File: config.mk
export PLATFORM = asap7
export DESIGN_NAME = pipeline_hazard_ctrl
export DESIGN_NICKNAME = d
export VERILOG_FILES = /design/src/rtl/pipeline_hazard_ctrl.sv
export SDC_FILE = /design/constraint.sdc
export NUM_CORES = 1
export LEC_CHECK = 0
export BUFFER_PORTS_ARGS = -buffer_cell BUFx2_ASAP7_75t_R
export CAP_MARGIN = 20
export CORE_MARGIN = 0.75
export CORE_UTILIZATION = 50
export CORNER = TC
export DETAILED_ROUTE_END_ITERATION = 7
export GPL_TIMING_DRIVEN = 0
export HOLD_SLACK_MARGIN = 8.0
export PLACE_DENSITY = 0.8
export SYNTH_ARGS = -nofsm -noshare
export SYNTH_HDL_FRONTEND = slang
export SYNTH_SLANG_ARGS = --single-unit
File: constraint.sdc
# times in ps, capacitances in fF
create_clock -name clk -period 300 [get_ports clk]
set_clock_uncertainty 10 [all_clocks]
set_input_delay 30 -clock clk [delete_from_list [all_inputs] [get_ports clk]]
set_output_delay 30 -clock clk [all_outputs]
set_load 1 [all_outputs]
File: src/rtl/pipeline_hazard_ctrl.sv
`default_nettype none
// ============================================================================
// Module   : pipeline_hazard_ctrl
// Purpose  : Load-use / branch / multi-cycle hazard control with watchdog.
//            Optional perf counters enabled by HAZARD_PERF_CNT_EN.
// Revision : 1.0
// ============================================================================
module pipeline_hazard_ctrl #(
    parameter int MC_TIMEOUT = 64,
    parameter int CNT_W      = 32
) (
    input  logic       clk,
    input  logic       rst,
    input  logic [4:0] id_rs1,
    input  logic [4:0] id_rs2,
    input  logic       id_uses_rs1,
    input  logic       id_uses_rs2,
    input  logic [4:0] id_ex_rd,
    input  logic       id_ex_memread,
    input  logic       ex_branch_taken,
    input  logic       ex_mc_op,
    input  logic       mc_done,
    output logic       pc_write,
    output logic       if_id_write,
    output logic       ex_write,
    output logic       id_ex_bubble,
    output logic       if_id_flush,
    output logic       mc_start,
    output logic       mc_abort,
    output logic       mc_busy,
    output logic       mc_timeout_err
`ifdef HAZARD_PERF_CNT_EN
    ,
    output logic [CNT_W-1:0] stall_cnt,
    output logic [CNT_W-1:0] flush_cnt
`endif
);

    typedef enum logic [0:0] {
        RUN     = 1'b0,
        MC_WAIT = 1'b1
    } state_t;

    localparam logic [7:0] c_wdog_last = 8'(MC_TIMEOUT - 1);

    state_t     state_q, state_d;
    logic [7:0] wdog_q, wdog_d;
    logic       err_q, err_d;
    logic       w_load_use;

    assign w_load_use = id_ex_memread && (id_ex_rd != 5'd0) &&
                        ((id_uses_rs1 && (id_rs1 == id_ex_rd)) ||
                         (id_uses_rs2 && (id_rs2 == id_ex_rd)));

    always_comb begin
        state_d      = state_q;
        wdog_d       = wdog_q;
        err_d        = err_q;
        pc_write     = 1'b1;
        if_id_write  = 1'b1;
        ex_write     = 1'b1;
        id_ex_bubble = 1'b0;
        if_id_flush  = 1'b0;
        mc_start     = 1'b0;
        mc_abort     = 1'b0;
        mc_busy      = 1'b0;
        // Reset forces the RUN defaults regardless of state or inputs
        if (!rst) begin
            case (state_q)
                RUN: begin
                    if (ex_branch_taken) begin
                        if_id_flush  = 1'b1;
                        id_ex_bubble = 1'b1;
                    end else if (ex_mc_op) begin
                        mc_start    = 1'b1;
                        pc_write    = 1'b0;
                        if_id_write = 1'b0;
                        ex_write    = 1'b0;
                        wdog_d      = 8'd0;
                        state_d     = MC_WAIT;
                    end else if (w_load_use) begin
                        pc_write     = 1'b0;
                        if_id_write  = 1'b0;
                        id_ex_bubble = 1'b1;
                    end
                end
                MC_WAIT: begin
                    mc_busy = 1'b1;
                    if (mc_done) begin
                        state_d = RUN;
                    end else if (wdog_q == c_wdog_last) begin
                        mc_abort = 1'b1;
                        err_d    = 1'b1;
                        state_d  = RUN;
                    end else begin
                        pc_write    = 1'b0;
                        if_id_write = 1'b0;
                        ex_write    = 1'b0;
                        wdog_d      = wdog_q + 8'd1;
                    end
                end
                default: state_d = RUN;
            endcase
        end
    end

    always_ff @(posedge clk) begin
        if (rst) begin
            state_q <= RUN;
            wdog_q  <= 8'd0;
            err_q   <= 1'b0;
        end else begin
            state_q <= state_d;
            wdog_q  <= wdog_d;
            err_q   <= err_d;
        end
    end

    assign mc_timeout_err = err_q;

`ifdef HAZARD_PERF_CNT_EN
    logic [CNT_W-1:0] stall_cnt_q, flush_cnt_q;

    always_ff @(posedge clk) begin
        if (rst) begin
            stall_cnt_q <= '0;
            flush_cnt_q <= '0;
        end else begin
            if (!pc_write)   stall_cnt_q <= stall_cnt_q + CNT_W'(1);
            if (if_id_flush) flush_cnt_q <= flush_cnt_q + CNT_W'(1);
        end
    end

    assign stall_cnt = stall_cnt_q;
    assign flush_cnt = flush_cnt_q;
`else
    // Counter width has no effect when the counters are compiled out
    if (CNT_W < 1) begin : g_cnt_w_unused
    end
`endif

endmodule
`default_nettype wire
==> results of run 1 <==
==> critical path, delay by kind of cell (launching register included) <==
family | cells | cell delay (ps)
flops | 1 | 56
buf+inv | 2 | 32
simple gates | 4 | 141
compound gates | 1 | 22
==> power groups by stage <==
stage          clock network, mW  logic [mW]  registers [mW]
2_1_floorplan                  0      0.0171          0.0436
3_3_place_gp                   0      0.0259          0.0437
3_5_place_dp                   0      0.0262          0.0437
4_1_cts                   0.0311      0.0288          0.0415
5_1_grt                   0.0326      0.0311          0.0415
6_report                  0.0310      0.0297          0.0415
==> per-layer routing <==
layer	wire length [um]	GRT usage
M6	0	0
M3	121	0.1702
M7	0	0
M5	28	0.06303
M4	17	0.03860
M2	78	0.1604
==> layout make-up <==
type | instances | area (um2)
multi-input combinational | 66 | 7.494
fill | 127 | 5.701
timing repair buffer | 41 | 3.295
sequential | 10 | 2.916
tap | 34 | 0.9914
inverter | 19 | 0.8456
clock buffer | 4 | 0.3353
buffer | 3 | 0.2333
==> final timing paths <==
check	endpoint	slack [ps]	startpoint
max	pc_write	-32	wdog_q[4]
min	wdog_q[6]	14	rst
max reg2reg	wdog_q[7]	2	wdog_q[4]
min reg2reg	wdog_q[0]	44	wdog_q[0]
==> state kept, by name (all words and copies together), names as in the netlist <==
signal / flops
wdog_q: 8
mc_timeout_err: 1
state_q: 1
==> metrics by stage <==
step,area (um2),util
global route,16.11,0.7386
floorplan,11.33,-
detailed placement,14.51,0.6651
global placement,14.51,0.6651
finish,16.11,0.7386
CTS,15.57,0.7139
==> placed cells by master (no fill, tap or decap), drive strengths merged <==
cell type and count:
AO21 5, OR4 6, DFFHQN 10, AO211 1, AND3 4, OR2 3
AND2 2, XNOR2 9, AND5 2, BUF 48, OA21 4, OR3 9
OAI21 6, AOI21 5, INV 19, NOR2 2, OR5 1, NAND2 6
AND4 1
==> logic make-up after synthesis <==
logic type / Yosys count
simple gates: 36
buf+inv: 22
compound gates: 21
flops: 10
xor+xnor: 9
==> what timing repair did <==
| action | 4_1_cts | 5_1_grt |
|---|---|---|
| resized for setup | 3 | 5 |
| setup endpoints to repair | 4 | 4 |
| endpoints found under the hold margin | 1 | 0 |
| hold buffers | 1 | 0 |
| setup buffers | 7 | 3 |
| pin swaps | 3 | 3 |
==> impl_metrics.tcl, run 1 <==
set metrics [dict create \
    fin_tns_setup_ps -87.84 \
    synth_compound_area_frac 0.2098 \
    start_util 0.5194 \
    num_antenna_cells 0 \
    async_flop_share 0 \
    track_usage 0.08754 \
    num_rows 17 \
    power.internal_mw 0.07462 \
    synth_top_area_cell "DFFHQNx1" \
    synth_nets 121 \
    drt-initial-drc-count 10 \
    ys_seq_elements 10 \
    crit_required_ps 260 \
    yosys-top-cells-count "INVx1 (18), DFFHQNx1 (10), OR3x1 (9), XNOR2x2 (9), OAI21x1 (6)" \
    place_congestion 0.5523 \
    yosysSeqAreaShare 0.2574 \
    p_switching_mw 0.02758 \
    synth_xor_area_frac 0.1274 \
    crit_type "register to output port" \
    netlist_instances 98 \
    hold_depth 3 \
    die_h_um 6.259 \
    synth_comb_area_leader "simple AND/OR/NAND/NOR gates" \
    cp-start-kind "register" \
    clockPowerShare 0.303 \
    remaining_drc_errors 0 \
    wl_um 244 \
    port_buffers 30 \
    p_leak_nw 15.61 \
    numCtsBuffers 3 \
    dieWidth_um 6.259 \
    dr.pass1.iters 2 \
    cts_tree "built" \
    h-tree-depth 1 \
    worstSetupEndpointType "output port" \
    yosysMostFrequentCell "INVx1" \
    vias 1032 \
    die-area_um2 39.18 \
    slowest_delay_ps 56 \
    p_sw_frac 0.2699 \
    clock.fmax_ghz 3.011 \
    cp_slowest_cell "DFFHQNx1" \
    grt_pass1_wl_um 407 \
    final_antenna_net_count 0 \
    place_ws_ps -23.17 \
    grt_pass1_vias 1061 \
    violations "negative setup slack" \
    seqPwrFrac 0.406 \
    p_per_area_nw_per_um2 6345 \
    syn_to_final_growth_pct 42.21 \
    clk_pin_slew_ps 21 \
    root_buffer "BUFx2" \
    drive_above_1_share 0.5105 \
    maxCapViolations 0 \
    crit_chain "OR4x1 -> OR4x2 -> NAND2x2 -> AND2x4 -> OA21x2 -> BUFx3 -> BUFx3" \
    ios 32 \
    dpl.cell_count 162 \
    status "finished with violations" \
    cts.path.max_buffers 2 \
    tightestPinTransition_ps 42.61 \
    slew_headroom 0.8668 \
    hold_class "input pin to register" \
    stdcell_count 177 \
    vias_per_cell 5.831 \
    final_hold_viol_count 0 \
    finalCritPeriodShare 1.107 \
    final_nets 167 \
    report.final.slew_viol_count 0 \
    yosys.area_share.simple 0.3115 \
    dp_hpwl_um 190.8 \
    wire_per_inst_um 1.379 \
    core_um2 21.81 \
    grt_start_max_net_pins 10 \
    pwr-share-comb 0.291 \
    crit_arrival_ps 292 \
    cts.sinks 10 \
    setup_ws_ps -32.11 \
    rsz0062_at_grt "true" \
    holdWs_ps 14.06 \
    synth.distinct_cells 24 \
    yosys_warnings 1 \
    crit_top_cell "BUFx3" \
    ys.flop_type "DFFHQNx1" \
    synth_area_um2 11.33 \
    power.total_mw 0.1022 \
    syn_area_per_cell_um2 0.1156 \
    overflow 0 \
    reg2reg_depth 7 \
    setup_violations 4 \
    ir_drop_uv 3714 \
    synth_area_leaders "DFFHQNx1 (26%), XNOR2x2 (13%), INVx1 (6.9%)" \
    clk_latency_ps 40 \
    crit_fanout 3 \
    netlist.area_leader.share 0.2574 \
    synthAdderAreaFrac 0 \
    fin_crit_ps 332.1 \
]
Note: power is estimated with default switching activity, not from simulation.
==> run 2, diff against run 1 <==
--- a/config.mk
+++ b/config.mk
@@ -11,9 +11,9 @@
 export CORE_UTILIZATION = 50
 export CORNER = TC
 export DETAILED_ROUTE_END_ITERATION = 7
-export GPL_TIMING_DRIVEN = 0
 export HOLD_SLACK_MARGIN = 8.0
 export PLACE_DENSITY = 0.8
+export RECOVER_POWER = 100
 export SYNTH_ARGS = -nofsm -noshare
 export SYNTH_HDL_FRONTEND = slang
 export SYNTH_SLANG_ARGS = --single-unit
==> impl_metrics.tcl, run 2 (synthesis gave the netlist of run 1 again) <==
set metrics [dict create \
    core_um2 21.81 \
    ios 32 \
    mostFrequentLayoutCells "BUFx2 (32), INVx1 (19), BUFx3 (13)" \
    finalCritPeriodShare 1.053 \
    worstSetupEndpointType "output port" \
    violations "negative setup slack" \
    dpl.cell_count 165 \
    num_antenna_cells 0 \
    regArea_um2 2.916 \
    setup_violations 4 \
    slew_headroom 0.8712 \
    holdWs_ps 14.59 \
    grt_pass1_wl_um 390 \
    wire_per_inst_um 1.341 \
    place_congestion 0.5549 \
    clk_pin_slew_ps 21 \
    regMostFlops "wdog_q" \
    final_cell_area_um2 15.88 \
    crit_type "register to output port" \
    hold_class "input pin to register" \
    port_buffers 31 \
    use_m2 0.1498 \
    die-area_um2 39.18 \
    track_usage 0.08243 \
    fin_crit_ps 315.9 \
    setup_ws_ps -15.93 \
    place_ws_ps 11.35 \
    ir_drop_uv 3326 \
    stdcell_count 176 \
    dp_hpwl_um 192.8 \
    report.final.slew_viol_count 0 \
    crit_arrival_ps 276 \
    layout_commonest_cell "BUFx2" \
    clock.fmax_ghz 3.165 \
    cts.path.max_buffers 2 \
    power.total_mw 0.1005 \
    maxCapViolations 0 \
    cts.sinks 10 \
    grt_use_m4 0.03626 \
    final_hold_viol_count 0 \
    wl_um 236 \
    root_buffer "BUFx2" \
    fin_tns_setup_ps -50.74 \
    grt.busiest_layer "M3" \
    cp-start-kind "register" \
    cts_tree "built" \
    overflow 0 \
    final_antenna_net_count 0 \
    dr.pass1.iters 2 \
    drive_above_1_share 0.5000 \
    status "finished with violations" \
    drt-initial-drc-count 33 \
    grt_use_m3 0.1640 \
    rsz0062_at_grt "true" \
    place_area_um2 14.80 \
    crit_required_ps 260 \
    grt_pass1_vias 1083 \
    p_per_area_nw_per_um2 6327 \
    h-tree-depth 1 \
    start_util 0.5194 \
    tightestPinTransition_ps 41.20 \
    vias_per_cell 5.739 \
    postLayoutCoreUtil 0.7279 \
    crit_fanout 4 \
    largest_reg_flops 8 \
    reg2reg_depth 7 \
    numCtsBuffers 3 \
    clk_latency_ps 40 \
    num_rows 17 \
    hold_depth 3 \
    remaining_drc_errors 0 \
    multi_input_area_um2 7.407 \
    vias 1010 \
    syn_to_final_growth_pct 40.15 \
    die_h_um 6.259 \
    dieWidth_um 6.259 \
    grt_start_max_net_pins 9 \
    fill_cells 117 \
    p_leak_nw 15.14 \
    final_nets 166 \
]
-- run 2: cell types whose count changed in the layout (fill, tap and decap cells not counted), sizes merged --
cell	change
BUF	-1
-- run 2: worst paths after layout --
path,from,end,slack [ps]
setup / recovery,wdog_q[5],if_id_write,-16
setup reg to reg,wdog_q[5],wdog_q[7],2
hold / removal,rst,wdog_q[6],15
hold reg to reg,wdog_q[5],wdog_q[5],42
-- run 2: critical path: stages (launching register included) --
cell and delay, ps:
DFFHQNx1 58, OR4x1 43, OR4x2 57, NAND2x2 17, AND2x4 21, OA21x2 23, BUFx3 17
-- run 2: what timing repair did --
action	CTS	global route
setup endpoints to repair	3	4
hold buffers	1	0
resized for setup	4	2
pin swaps	3	3
hold endpoints to repair	1	0
cloned	0	0
setup buffers	5	1
-- run 2: power by group --
group	internal (mW)	leakage (nW)	switching (mW)
sequential	0.0410	2.20	0.000602
clock	0.0163	0.341	0.0141
combinational	0.0165	12.6	0.0120
total	0.0738	15.1	0.0267
-- run 2: cell type report --
type | count | area share
multi-input cells | 66 | 0.4665
repair buffers | 43 | 0.2140
flip-flops and latches | 10 | 0.1837
well taps | 34 | 0.06244
inverters | 19 | 0.05234
clock buffers | 4 | 0.02112
-- run 2: metal layers --
metal  wire [um]  part of all wire
M7             0                 0
M4            18             0.076
M6             0                 0
M2            76              0.32
M3           116              0.49
M5            24              0.10
==> run 3, diff against run 2 <==
--- a/config.mk
+++ b/config.mk
@@ -8,11 +8,11 @@
 export BUFFER_PORTS_ARGS = -buffer_cell BUFx2_ASAP7_75t_R
 export CAP_MARGIN = 20
 export CORE_MARGIN = 0.75
-export CORE_UTILIZATION = 50
+export CORE_UTILIZATION = 45
 export CORNER = TC
 export DETAILED_ROUTE_END_ITERATION = 7
 export HOLD_SLACK_MARGIN = 8.0
-export PLACE_DENSITY = 0.8
+export PLACE_DENSITY = 0.74
 export RECOVER_POWER = 100
 export SYNTH_ARGS = -nofsm -noshare
 export SYNTH_HDL_FRONTEND = slang
==> impl_metrics.tcl, run 3 (synthesis gave the netlist of run 1 again) <==
set metrics [dict create \
    status "finished with violations" \
    violations "negative setup slack" \
    finalCritPeriodShare 1.057 \
    port_buffers 31 \
    num_rows 18 \
    track_usage 0.07777 \
    h-tree-depth 1 \
    layout_commonest_cell "BUFx2" \
    p_switching_mw 0.02557 \
    wl_m4_um 22 \
    dr.pass1.iters 2 \
    regArea_um2 2.916 \
    crit_fanout 4 \
    final_nets 168 \
    setup_ws_ps -17.18 \
    slowest_delay_ps 58 \
    crit_chain "OR4x1 -> OR4x2 -> NAND2x2 -> AND2x4 -> OA21x2 -> BUFx3" \
    grt_pass1_wl_um 416 \
    final_antenna_net_count 0 \
    numCtsBuffers 3 \
    stdcell_count 179 \
    crit_type "register to output port" \
    pwr-share-comb 0.307 \
    clockPowerShare 0.247 \
    wl_um 245 \
    root_buffer "BUFx2" \
    drive_above_1_share 0.5035 \
    crit_arrival_ps 277 \
    clk_pin_slew_ps 19 \
    die_h_um 6.517 \
    fin_crit_ps 317.2 \
    dp_hpwl_um 202.8 \
    grt_pass1_vias 1084 \
    largest_reg_flops 8 \
    vias 1038 \
    place_congestion 0.5463 \
    final_hold_viol_count 0 \
    p_sw_frac 0.2733 \
    vias_per_cell 5.799 \
    start_util 0.4692 \
    clock.fmax_ghz 3.153 \
    drt-initial-drc-count 19 \
    power.internal_mw 0.06797 \
    hold_class "input pin to register" \
    cp_slowest_cell "OR4x2" \
    cts_tree "built" \
    crit_required_ps 260 \
    regMostFlops "wdog_q" \
    mostFrequentLayoutCells "BUFx2 (32), INVx1 (19), BUFx3 (15)" \
    route.m3.wl_um 120 \
    seqPwrFrac 0.446 \
    tightestPinTransition_ps 43.21 \
    maxCapViolations 0 \
    wire_per_inst_um 1.369 \
    p_leak_nw 15.40 \
    min_from "rst" \
    p_per_area_nw_per_um2 5849 \
    die-area_um2 42.47 \
    dpl.cell_count 167 \
    num_antenna_cells 0 \
    wl_m2_um 84 \
    overflow 0 \
    syn_to_final_growth_pct 41.18 \
    slew_headroom 0.8650 \
    cts.sinks 10 \
    grt_start_max_net_pins 9 \
    fill_cells 132 \
    ios 32 \
    core_um2 24.14 \
    ir_drop_uv 3490 \
    remaining_drc_errors 0 \
    cts.path.max_buffers 2 \
    startpoint "wdog_q[4]" \
    holdWs_ps 16.98 \
    worstSetupEndpointType "output port" \
    cp-start-kind "register" \
    clk_latency_ps 40 \
    report.final.slew_viol_count 0 \
    setup_violations 3 \
    multi_input_area_um2 7.407 \
    dieWidth_um 6.517 \
    r2r_start "wdog_q[4]" \
    rsz0062_at_grt "true" \
]
-- run 3: cell count changes in the layout (fill, tap and decap cells not counted) --
cell    change
BUFx4f      -1
BUFx3       +2
-- run 3: layer usage --
layer  part of all wire  vias to the layer above  GRT usage
M1                    -                      420          -
M4                0.090                       32    0.03931
M6                    0                        0          0
M2                 0.34                      510     0.1486
M5                0.078                        0    0.04079
M7                    0                        -          0
M3                 0.49                       76     0.1535
-- run 3: repair_timing --
item,4_1_cts,5_1_grt
endpoints found under the hold margin,1,0
hold buffers,1,0
setup endpoints to repair,3,4
resized for setup,5,1
setup buffers,4,4
cloned,0,0
pin swaps,3,3
-- run 3: critical path: cells and delay by family, from the launching register on --
| family | cells | cell delay, ps |
|---|---|---|
| AND/OR/NAND/NOR | 4 | 142 |
| flip-flops | 1 | 54 |
| AO/OA/AOI/OAI | 1 | 23 |
| buffers and inverters | 1 | 18 |
-- run 3: area by class of cell --
| class | instances | share of cell area |
|---|---|---|
| clock buffer | 3 | 0.01367 |
| inverter | 19 | 0.05196 |
| multi-input combinational | 66 | 0.4631 |
| sequential | 10 | 0.1823 |
| tap | 36 | 0.06563 |
| timing repair buffer | 45 | 0.2233 |
-- run 3: power by group through the flow --
stage          Clock (mW)  Sequential, mW  Combinational (mW)
2_1_floorplan           0          0.0436              0.0171
3_3_place_gp            0          0.0431              0.0275
3_5_place_dp            0          0.0432              0.0276
4_1_cts            0.0234          0.0417              0.0287
5_1_grt            0.0251          0.0417              0.0301
6_report           0.0232          0.0417              0.0287
-- run 3: path summary, 6_finish.rpt --
kind                                    end  slack [ps]  cells past startpoint
worst max-delay path            if_id_write         -17                      6
worst min-delay path              wdog_q[6]          17                      3
worst max register to register    wdog_q[7]           3                      7
worst min register to register    wdog_q[0]          45                      1
-- run 3: through the flow --
step	total power [mW]	util	instance area (um2)	setup slack, ps	TNS, ps
6_report	0.09355	0.6624	15.99	-17.18	-43.73
5_1_grt	0.09689	0.6624	15.99	-24.41	-73.66
4_1_cts	0.09384	0.6467	15.62	-20.04	-53.56
3_5_place_dp	0.07076	0.6153	14.86	11.53	0
3_3_place_gp	0.07056	0.6153	14.86	15.32	0
2_1_floorplan	0.06070	-	11.33	4.129	0
